### src/rtl/siso_tx_arbiter.sv
// Round-robin arbiter that serialises one of two parallel words MSB-first onto a shared
// shift chain and acknowledges the requester once the chain has fully drained.
module siso_tx_arbiter #(
   parameter int unsigned W     = 8,
   parameter int unsigned DEPTH = 4
) (
   input  logic         clk,
   input  logic         rst,
   input  logic         req0,
   input  logic [W-1:0] data0,
   input  logic         req1,
   input  logic [W-1:0] data1,
   output logic         ack0,
   output logic         ack1,
   output logic         sout,
   output logic         sval,
   output logic         busy,
   output logic         owner
);

   localparam int unsigned BW = $clog2(W);
   localparam int unsigned DW = (DEPTH < 1) ? 1 : $clog2(DEPTH + 1);
   localparam logic [BW-1:0] BitLoad   = BW'(W - 1);
   localparam logic [DW-1:0] DrainLoad = (DEPTH == 0) ? '0 : DW'(DEPTH - 1);

   typedef enum logic [1:0] {StIdle, StShift, StDrain, StDone} state_e;

   state_e        state_q, state_d;
   logic [W-1:0]  shreg_q, shreg_d;
   logic [BW-1:0] bitcnt_q, bitcnt_d;
   logic [DW-1:0] dcnt_q, dcnt_d;
   logic          owner_q, owner_d;
   logic          last_q, last_d;
   logic          grant;

   always_ff @(posedge clk) begin
      if (rst) begin
         state_q  <= StIdle;
         shreg_q  <= '0;
         bitcnt_q <= '0;
         dcnt_q   <= '0;
         owner_q  <= 1'b0;
         last_q   <= 1'b1;
      end else begin
         state_q  <= state_d;
         shreg_q  <= shreg_d;
         bitcnt_q <= bitcnt_d;
         dcnt_q   <= dcnt_d;
         owner_q  <= owner_d;
         last_q   <= last_d;
      end
   end

   always_comb begin
      state_d  = state_q;
      shreg_d  = shreg_q;
      bitcnt_d = bitcnt_q;
      dcnt_d   = dcnt_q;
      owner_d  = owner_q;
      last_d   = last_q;
      grant    = 1'b0;
      unique case (state_q)
         StIdle: begin
            if (req0 || req1) begin
               // Under contention the requester that did not win last time goes first.
               grant    = (req0 && req1) ? ~last_q : req1;
               shreg_d  = grant ? data1 : data0;
               owner_d  = grant;
               last_d   = grant;
               bitcnt_d = BitLoad;
               state_d  = StShift;
            end
         end
         StShift: begin
            shreg_d = {shreg_q[W-2:0], 1'b0};
            if (bitcnt_q == '0) begin
               if (DEPTH == 0) begin
                  state_d = StDone;
               end else begin
                  dcnt_d  = DrainLoad;
                  state_d = StDrain;
               end
            end else begin
               bitcnt_d = bitcnt_q - 1'b1;
            end
         end
         StDrain: begin
            if (dcnt_q == '0) begin
               state_d = StDone;
            end else begin
               dcnt_d = dcnt_q - 1'b1;
            end
         end
         StDone: begin
            state_d = StIdle;
         end
         default: begin
            state_d = StIdle;
         end
      endcase
   end

   // All outputs decode registered state only.
   assign sval  = (state_q == StShift);
   assign sout  = sval & shreg_q[W-1];
   assign busy  = (state_q != StIdle);
   assign ack0  = (state_q == StDone) & ~owner_q;
   assign ack1  = (state_q == StDone) & owner_q;
   assign owner = owner_q;

endmodule

### config.mk
export PLATFORM = asap7
export DESIGN_NAME = siso_tx_arbiter
export DESIGN_NICKNAME = d
export VERILOG_FILES = /design/src/rtl/siso_tx_arbiter.sv
export SDC_FILE = /design/constraint.sdc
export NUM_CORES = 1
export LEC_CHECK = 0
export ABC_CLOCK_PERIOD_IN_PS = 328
export BUFFER_PORTS_ARGS = -buffer_cell BUFx2_ASAP7_75t_R
export CAP_MARGIN = 20
export CORE_MARGIN = 1.5
export CORE_UTILIZATION = 60
export CORNER = TC
export CTS_BUF_LIST = BUFx4_ASAP7_75t_R
export CTS_CLUSTER_SIZE = 16
export DETAILED_ROUTE_END_ITERATION = 10
export PLACE_DENSITY = 0.87
export SLEW_MARGIN = 20
export SYNTH_ARGS = -nofsm -noshare
export SYNTH_HDL_FRONTEND = slang
export SYNTH_SLANG_ARGS = --single-unit
### constraint.sdc
# times in ps, capacitances in fF
create_clock -name clk -period 328 [get_ports clk]
set_input_delay 49.2 -clock clk [delete_from_list [all_inputs] [get_ports clk]]
set_output_delay 49.2 -clock clk [all_outputs]
set_load 2 [all_outputs]
# Yosys cells after proc, flatten, opt, wreduce, memory -nomap -nowiden
# Index checks and enable logic that the tools add are counted.
word_totals:
  wordCells: 48
  ff_bits: 18
classes:
  bitwise_logic: 5
  addsub: 2
  muxes: 14
  n_reduce_logical: 13
  eq_ne: 8
op_table:
  columns: ["cell", "count"]
  rows:
  - ["two-way mux 8 bit", 2]
  - ["case mux 8 bit (2 select lines)", 1]
  - ["two-way mux 3 bit", 4]
  - ["case mux 3 bit (2 select lines)", 2]
  - ["AND reduction 3 bit", 3]
  - ["!= test 2 bit, second input constant", 4]
  - ["case mux 2 bit (4 select lines)", 1]
  - ["zero test 3 bit", 2]
  - ["two-way mux 2 bit", 3]
  - ["nonzero test 2 bit", 3]
  - ["subtractor 3 x 1 -> 3 bit, second input constant", 2]
  - ["== test 2 bit, second input constant", 2]
  - ["AND reduction 2 bit", 2]
  - ["bitwise AND 1 bit", 3]
  - ["== test 2 x 1 -> 1 bit, second input constant", 1]
  - ["zero test 2 bit", 1]
  - ["!= test 2 x 1 -> 1 bit, second input constant", 1]
  - ["NOT 1 bit", 2]
  - ["logical AND 1 bit", 1]
  - ["logical OR 1 bit", 1]
  - ["two-way mux 1 bit", 1]

# Depth between registers and ports, before layout
# Gate-level depths: netlist of the first run.
logic_depth:
  word_depth: 5
  depth_mapped: 6
  depth_no_buf: 5

# Worst setup path after synthesis of the first run
# No wires, ideal clock.
synth_path:
  path_type: "register to register"
  from: "register state_q[1]"
  to: "register shreg_q[0]"
  t_required_ps: 309.4
  synth_period_minus_slack_ps: 197.7
  stages_incl_launch_ff: 6
  slack_ps: 130.3
  setup_time_ps: 18.6
  arrival_ps: 179.1
  n_path_buf: 1
  cell_sequence: "DFFHQNx1 -> BUFx12f -> INVx8 -> OR3x2 -> NOR2x2 -> AO22x2"
synth_via:
  elab_chain_len: 3
synth_rtl:
  columns: ["item", "line", "rtl"]
  rows:
  - ["from (decl)", "28", "state_e state_q, state_d;"]
  - ["from (signal assigned)", "38", "state_q <= StIdle;"]
  - ["from (signal assigned)", "45", "state_q <= state_d;"]
  - ["== test 2 x 1 -> 1 bit / zero test 2 bit (equally long branches)", "62", "unique case (state_q)"]
  - ["nonzero test 2 bit (no source line) / != test 2 bit (equally long branches)", null, null]
  - ["AND reduction 2 bit (no source line)", null, null]
  - ["to (signal assigned)", "46", "shreg_q <= shreg_d;"]
  - ["to (decl)", "29", "logic [W-1:0] shreg_q, shreg_d;"]
# Several ways; a longest one is shown, not always the timed one.
# A chain may end at the register's enable or synchronous reset.

# Final worst setup path of the first run
layout_path:
  from: "register state_q[1]"
  to: "output sval"
layout_via:
  elab_chain_len: 1
layout_rtl:
  columns: ["item", "line", "rtl"]
  rows:
  - ["== test 2 x 1 -> 1 bit", "104", "assign sval = (state_q == StShift);"]
  - ["to (decl)", "16", "output logic sval,"]
# No other way between the ends.

==> impl_metrics.csv, run 1 <==
group,metric,value,unit
global_routing,use_m3,0.101,
layout,fin_nets,155,
detailed_routing,drc_errors,0,
timing,timing.final.crit_share,0.938,
power_and_ir_drop,p_per_area,12100,mW/mm2
timing,period_needed,308,ps
synthesis,syn_avg_cell_area,0.138,um2
global_routing,grt_pass1_vias,1100,
synthesis,synth.area.top_cells,"DFFHQNx1 34%, AO22x2 7.5%, OA211x2 6.8%",
detailed_routing,dr.pass1.iters,3,
layout,utilization,0.726,
flow_run,cap_violations,0,
global_routing,use_m4,0.0298,
layout,n_fill_cell,137,
cts,cts_made_buffers,3,
layout,drive_gt1_frac,0.481,
power_and_ir_drop,power,0.214,mW
synthesis,ys_types,36,
detailed_routing,via_per_inst,6.50,
timing,worst_pin_slew,111,ps
timing,tns,0,ps
power_and_ir_drop,ir_drop,7.89,mV
detailed_routing,drtAntennaViolNets,0,
timing,final-setup-viol-count,0,
timing,slew_headroom,0.652,
die,chipWidth,8.08,um
die,rows,18,
layout,diodes,0,
cts,cts_tree,"done",
synthesis,yosysWarnings,1,
cts,cts_setup_buffers,0,
synthesis,syn_area,15.5,um2
cts,cts.root.buffer_cell,"BUFx4",
global_routing,grt_max_degree,14,
detailed_routing,vias,1098,
global_routing,grtUsageTotal,0.0552,
cts,ctsHoldBuffers,0,
critical_path,endpoint_kind,"primary output",
hold_path,min_path_type,"in2reg",
layout,final_common_cell,"BUFx2",
critical_path,cp.arrival,258,ps
detailed_routing,drt_wl_total,282,um
detailed_routing,drtIter0Drc,28,
global_routing,grt_pass1_wl,482,um
detailed_routing,wl_per_cell,1.67,um
die,core_area,24.4,um2
die,start_util,0.635,
critical_path,critPathKind,"reg2out",
timing,skew,2.39,ps
synthesis,seq_area_frac_synth,0.339,
global_routing,grt-busiest-layer,"M2",
die,die_h,8.08,um
timing,slew_violations,0,
global_routing,use_m2,0.119,
layout,area_growth,14.3,%
global_routing,overflow,0,
synthesis,async_flop_share,0,
cts,cts_buffer_depth,2,
synthesis,syn_inst,112,
synthesis,ys.flop_type,"DFFHQNx1",
die,die_area,65.3,um2
timing,rsz0062_at_grt,"no",
power_and_ir_drop,leakagePower,14.3,nW
timing,hold_viol,0,
critical_path,cp_max_fo,12,
layout,final_cell_mix,"25 x BUFx2, 18 x DFFHQNx1, 11 x INVx1",
critical_path,crit_required,279,ps
synthesis,ys_seq_elements,18,
cts,cts.repair.resized,0,
synthesis,synth_nets,132,
cts,cts_num_sinks,18,
critical_path,worst_setup_path_start_kind,"flip-flop",
timing,timing.fmax,3250,MHz
cts,clk_pin_slew,20,ps
synthesis,synth_top_cell_by_area,"DFFHQNx1",
run_status,status,"complete, no violations",
placement,io_buffers,25,
cts,clk_latency,51,ps
die,io_pins,26,
cts,cts-htree-levels,1,
synthesis,netlist.area_leader.share,0.339,
placement,dpl.hpwl,225,um
placement,routabilityCongestion,0.511,
==> stage by stage <==
step / area [um2] / setup WS [ps] / cells / hold slack [ps]
4_1_cts: 17.7 / 21.8 / 169 / 22.8
3_5_place_dp: 17.4 / 77.9 / 166 / 60.7
5_1_grt: 17.7 / 14.3 / 169 / 24.3
2_1_floorplan: 15.5 / 130 / 112 / 58.8
3_3_place_gp: 17.4 / 82.6 / 166 / 60.5
6_report: 17.7 / 20.4 / 169 / 22.7
==> metal layers <==
layer / vias to the layer above / wire length, um
M7: - / 0
M6: 0 / 0
M5: 0 / 15
M4: 15 / 30
M3: 71 / 129
M2: 558 / 106
M1: 454 / -
==> flip-flops by register name (all words and copies together), names as in the netlist <==
| signal | count |
|---|---|
| shreg_q | 8 |
| bitcnt_q | 3 |
| dcnt_q | 3 |
| state_q | 2 |
| last_q | 1 |
| owner | 1 |
==> path summary, 6_finish.rpt <==
check,depth (start not counted),end,slack (ps),startpoint
worst min-delay path,2,bitcnt_q[0],23,rst
worst min register to register,2,dcnt_q[2],61,dcnt_q[2]
worst max-delay path,3,sval,20,state_q[1]
worst max register to register,4,bitcnt_q[2],94,state_q[1]
==> cells by family after synthesis <==
kind of cell              after synthesis  share of synthesized area
AOI/OAI and AO/OA                      47                      0.375
xor gates and xnor gates                2                     0.0207
buffers and inverters                  21                      0.112
DFF                                    18                      0.339
and+or+nand+nor                        24                      0.153
==> report_power, final <==
group	switching [mW]	total (mW)	internal (mW)
combinational	0.0368	0.0768	0.0399
sequential	0.0182	0.102	0.0839
clock	0.0187	0.0354	0.0167
total	0.0737	0.214	0.140
==> layout make-up <==
| cell class | instances | area (um2) | share of cell area |
|---|---|---|---|
| Sequential cell | 18 | 5.25 | 0.296 |
| Clock buffer | 3 | 0.306 | 0.0173 |
| Multi-Input combinational cell | 73 | 8.51 | 0.481 |
| Tap cell | 36 | 1.05 | 0.0593 |
| Timing Repair Buffer | 25 | 1.82 | 0.103 |
| Inverter | 14 | 0.773 | 0.0436 |
==> worst max-delay path: stages, from the launching register on <==
cell	delay (ps)
DFFHQNx1	96
NAND2x2	63
INVx1	21
BUFx2	27
==> cell usage after synthesis (all sizes together), types with 2 or more instances <==
library cell  number
BUF                7
OA21               4
NOR2               4
AO22               8
OR3                5
OAI21              2
OA211              9
NAND2              3
AND4               2
AO21               9
INV               14
AO221              2
DFFHQN            18
AND2               4
AND3               3
OAI22              7
AOI21              3
No activity file was read; power rests on OpenSTA's default activity.
==> run 2, diff against run 1 <==
CORE_UTILIZATION = 55   (was 60)
CTS_CLUSTER_DIAMETER = 25   (was unset)
HOLD_SLACK_MARGIN = 8.0   (was unset)
PLACE_DENSITY = 0.81   (was 0.87)
==> impl_metrics.csv, run 2 (synthesized netlist as in run 1, its figures left out) <==
group,metric,value,unit
run_status,status,"complete, no violations",
placement,dpl_cell_area,17.5,um2
layout,final_common_cell,"BUFx2",
layout,drive_gt1_frac,0.485,
power_and_ir_drop,leakagePower,14.4,nW
critical_path,cp_max_fo,12,
cts,clk_latency,52,ps
timing,layout_setup_ws,20.1,ps
layout,final_cell_mix,"25 x BUFx2, 18 x DFFHQNx1, 11 x INVx1",
cts,cts_num_sinks,18,
timing,rsz0062_at_grt,"no",
timing,final-setup-viol-count,0,
timing,period_needed,308,ps
layout,largest_reg_flops,8,
detailed_routing,dr.pass1.iters,2,
detailed_routing,vias,1140,
critical_path,critPathKind,"reg2out",
die,die_area,69.0,um2
critical_path,reg2reg_depth,4,
cts,cts_buffer_depth,2,
cts,ctsHoldBuffers,0,
timing,timing.final.crit_share,0.939,
detailed_routing,drtAntennaViolNets,0,
cts,cts-htree-levels,1,
layout,reg_top3,"shreg_q (8), bitcnt_q (3), dcnt_q (3)",
detailed_routing,drt_wl_total,293,um
die,die_h,8.31,um
die,rows,19,
timing,timing.fmax,3250,MHz
cts,clk_pin_slew,22,ps
cts,cts.repair.resized,0,
cts,cts_made_buffers,3,
detailed_routing,drtIter0Drc,27,
timing,slew_headroom,0.656,
placement,dpl_worst_slack,79.5,ps
cts,cts.root.buffer_cell,"BUFx4",
timing,hold_viol,0,
global_routing,grt_max_degree,14,
detailed_routing,wl_per_cell,1.70,um
die,core_area,27.1,um2
hold_path,min_path_type,"in2reg",
power_and_ir_drop,ir_drop,6.80,mV
global_routing,grt_pass1_wl,472,um
placement,routabilityCongestion,0.506,
placement,io_buffers,25,
die,io_pins,26,
die,start_util,0.571,
detailed_routing,via_per_inst,6.63,
power_and_ir_drop,p_per_area,12200,mW/mm2
layout,design_area,17.8,um2
timing,worst_pin_slew,110,ps
layout,n_fill_cell,146,
layout,area_growth,15.0,%
critical_path,cp.arrival,259,ps
detailed_routing,drc_errors,0,
global_routing,grtUsageTotal,0.0531,
placement,dpl.hpwl,228,um
layout,top_register,"shreg_q",
die,chipWidth,8.31,um
timing,slew_violations,0,
hold_path,min_path_cells,2,
cts,cts_setup_buffers,0,
layout,fin_nets,155,
timing,tns,0,ps
global_routing,overflow,0,
layout,diodes,0,
timing,skew,2.95,ps
cts,cts_tree,"done",
critical_path,endpoint_kind,"primary output",
critical_path,worst_setup_path_start_kind,"flip-flop",
critical_path,crit_required,279,ps
flow_run,cap_violations,0,
global_routing,grt_pass1_vias,1067,
## run 2: changes by cell type in the layout (fill, tap and decap cells not counted)
cell,previous run,this run
INVx2,1,2
## run 2: power breakdown
group / internal, mW / switching, mW / total [mW]
Clock: 0.0174 / 0.0211 / 0.0385
Combinational: 0.0400 / 0.0368 / 0.0768
Sequential: 0.0838 / 0.0179 / 0.102
## run 2: final timing paths
| path | from | to | slack (ps) |
|---|---|---|---|
| worst max-delay path | state_q[1] | sval | 20 |
| worst min-delay path | rst | bitcnt_q[0] | 23 |
| worst max register to register | state_q[1] | shreg_q[7] | 94 |
| worst min register to register | dcnt_q[2] | dcnt_q[2] | 61 |
## run 2: critical path, cell delays in order (launching register included)
cell,delay (ps)
DFFHQNx1,96
NAND2x2,61
INVx1,22
BUFx2,27
## run 2: cell type report
class	instances	area (um2)	area share
Inverter	14	0.773	0.0433
Clock inverter	1	0.0583	0.00327
Timing Repair Buffer	25	1.82	0.102
Multi-Input combinational cell	73	8.51	0.478
Clock buffer	3	0.306	0.0172
Tap cell	38	1.11	0.0621
Sequential cell	18	5.25	0.294
## run 2: stage by stage
stage	power, mW	std cells	hold WS, ps	utilization
global route	0.223	172	23.4	0.657
global placement	0.180	168	60.3	0.643
CTS	0.217	172	23.4	0.657
detailed placement	0.181	168	60.2	0.643
finish	0.217	172	22.6	0.657
floorplan	0.177	112	58.8	-
## run 2: routing by layer
metal  share of wire  routed length, um  vias up  global-route usage
M1                 -                  -      455                   -
M2              0.38                110      604               0.113
M3              0.47                137       61              0.0965
M4             0.089                 26       20              0.0288
M5             0.061                 18        0              0.0232
M6                 0                  0        0                   0
M7                 0                  0        -                   0
==> run 3, diff against run 2 <==
CAP_MARGIN = 25   (was 20)
CELL_PAD_IN_SITES_DETAIL_PLACEMENT = 0   (was unset)
CELL_PAD_IN_SITES_GLOBAL_PLACEMENT = 1   (was unset)
CORE_UTILIZATION = 48   (was 55)
PLACE_DENSITY = unset   (was 0.81)
PLACE_DENSITY_LB_ADDON = 0.1   (was unset)
==> impl_metrics.csv, run 3 (synthesized netlist as in run 1, its figures left out) <==
group,metric,value,unit
detailed_routing,dr.pass1.iters,2,
layout,top_register,"shreg_q",
global_routing,grt_pass1_vias,1064,
detailed_routing,wl_m3,117,um
timing,rsz0062_at_grt,"no",
power_and_ir_drop,leakagePower,14.4,nW
power_and_ir_drop,pwr-share-comb,0.354,
power_and_ir_drop,p_per_area,12100,mW/mm2
placement,io_buffers,25,
placement,routabilityCongestion,0.490,
placement,dpl.hpwl,232,um
cts,cts_made_buffers,3,
die,chipWidth,8.68,um
power_and_ir_drop,ir_drop,6.29,mV
layout,fin_nets,155,
run_status,status,"complete, no violations",
global_routing,grtUsageTotal,0.0485,
global_routing,grt_max_degree,14,
die,die_h,8.68,um
global_routing,grt_pass1_wl,485,um
die,start_util,0.506,
power_and_ir_drop,power.share.clock,0.177,
cts,cts-htree-levels,1,
power_and_ir_drop,seqPwrFrac,0.468,
critical_path,cp_max_fo,12,
layout,final_common_cell,"BUFx2",
cts,cts_buffer_depth,2,
critical_path,endpoint_kind,"primary output",
die,io_pins,26,
detailed_routing,m2_length,137,um
timing,hold_viol,0,
timing,tns,0,ps
timing,skew,2.48,ps
layout,final_cells,174,
critical_path,worst_setup_path_start_kind,"flip-flop",
cts,cts_num_sinks,18,
layout,drive_gt1_frac,0.485,
global_routing,overflow,0,
flow_run,cap_violations,0,
placement,dp_cells,170,
detailed_routing,drt_wl_total,295,um
detailed_routing,drc_errors,0,
detailed_routing,drtIter0Drc,22,
layout,n_fill_cell,177,
critical_path,crit_required,279,ps
layout,largest_reg_flops,8,
layout,diodes,0,
power_and_ir_drop,switching_power,0.0758,mW
layout,area_growth,15.4,%
die,die_area,75.4,um2
cts,clk_pin_slew,22,ps
die,core_area,30.6,um2
timing,worst_pin_slew,112,ps
timing,slew_headroom,0.650,
hold_path,min_path_type,"in2reg",
layout,final_cell_mix,"25 x BUFx2, 18 x DFFHQNx1, 11 x INVx1",
critical_path,cp.arrival,260,ps
power_and_ir_drop,switching_share,0.349,
layout,reg_top3,"shreg_q (8), bitcnt_q (3), dcnt_q (3)",
timing,timing.fmax,3240,MHz
detailed_routing,via_per_inst,6.48,
detailed_routing,wl_per_cell,1.70,um
timing,slew_violations,0,
cts,cts.root.buffer_cell,"BUFx4",
die,rows,20,
power_and_ir_drop,power,0.217,mW
cts,clk_latency,51,ps
cts,cts_setup_buffers,0,
detailed_routing,vias,1127,
critical_path,critPathKind,"reg2out",
power_and_ir_drop,intPower,0.141,mW
detailed_routing,drtAntennaViolNets,0,
detailed_routing,m4_length,27,um
timing,timing.final.crit_share,0.942,
timing,final-setup-viol-count,0,
cts,cts_tree,"done",
cts,cts.repair.resized,0,
timing,period_needed,309,ps
cts,ctsHoldBuffers,0,
run 3: cell counts in the layout (fill, tap and decap cells not counted):
Identical to the previous run, type by type.
run 3: layout make-up:
type	count	area [um2]	area share
Inverter	14	0.773	0.0432
Clock buffer	3	0.306	0.0171
Clock inverter	1	0.0583	0.00326
Timing Repair Buffer	25	1.82	0.102
Multi-Input combinational cell	73	8.51	0.476
Tap cell	40	1.17	0.0652
Sequential cell	18	5.25	0.293
run 3: worst paths after layout:
kind	cells past startpoint	startpoint	slack, ps	endpoint
worst max-delay path	3	state_q[1]	19	sval
worst min-delay path	2	rst	21	bitcnt_q[0]
worst max register to register	4	state_q[1]	94	shreg_q[6]
worst min register to register	2	dcnt_q[2]	64	dcnt_q[2]
run 3: metal layers:
metal / GRT usage / part of all wire / up-vias
M2: 0.118 / 0.46 / 607
M1: - / - / 455
M5: 0.0206 / 0.044 / 0
M6: 0 / 0 / 0
M3: 0.0743 / 0.40 / 51
M4: 0.0288 / 0.092 / 14
M7: 0 / 0 / -
run 3: critical path, cell delays in order (launching register included):
cell and delay [ps]:
DFFHQNx1 96, NAND2x2 62, INVx1 22, BUFx2 27
run 3: power groups by stage:
stage / combinational [mW] / clock (mW) / sequential (mW)
global route: 0.0809 / 0.0402 / 0.103
floorplan: 0.0799 / 0 / 0.0972
finish: 0.0768 / 0.0384 / 0.102
CTS: 0.0771 / 0.0387 / 0.102
global placement: 0.0765 / 0 / 0.104
detailed placement: 0.0769 / 0 / 0.104
run 3: per-stage QoR:
step | setup WS (ps) | util | area, um2 | hold WS (ps)
2_1_floorplan | 130 | - | 15.5 | 58.8
3_3_place_gp | 80.4 | 0.572 | 17.5 | 61.4
3_5_place_dp | 77.9 | 0.572 | 17.5 | 62.4
4_1_cts | 18.6 | 0.584 | 17.9 | 20.7
5_1_grt | 8.04 | 0.584 | 17.9 | 20.8
6_report | 19.0 | 0.584 | 17.9 | 21.1
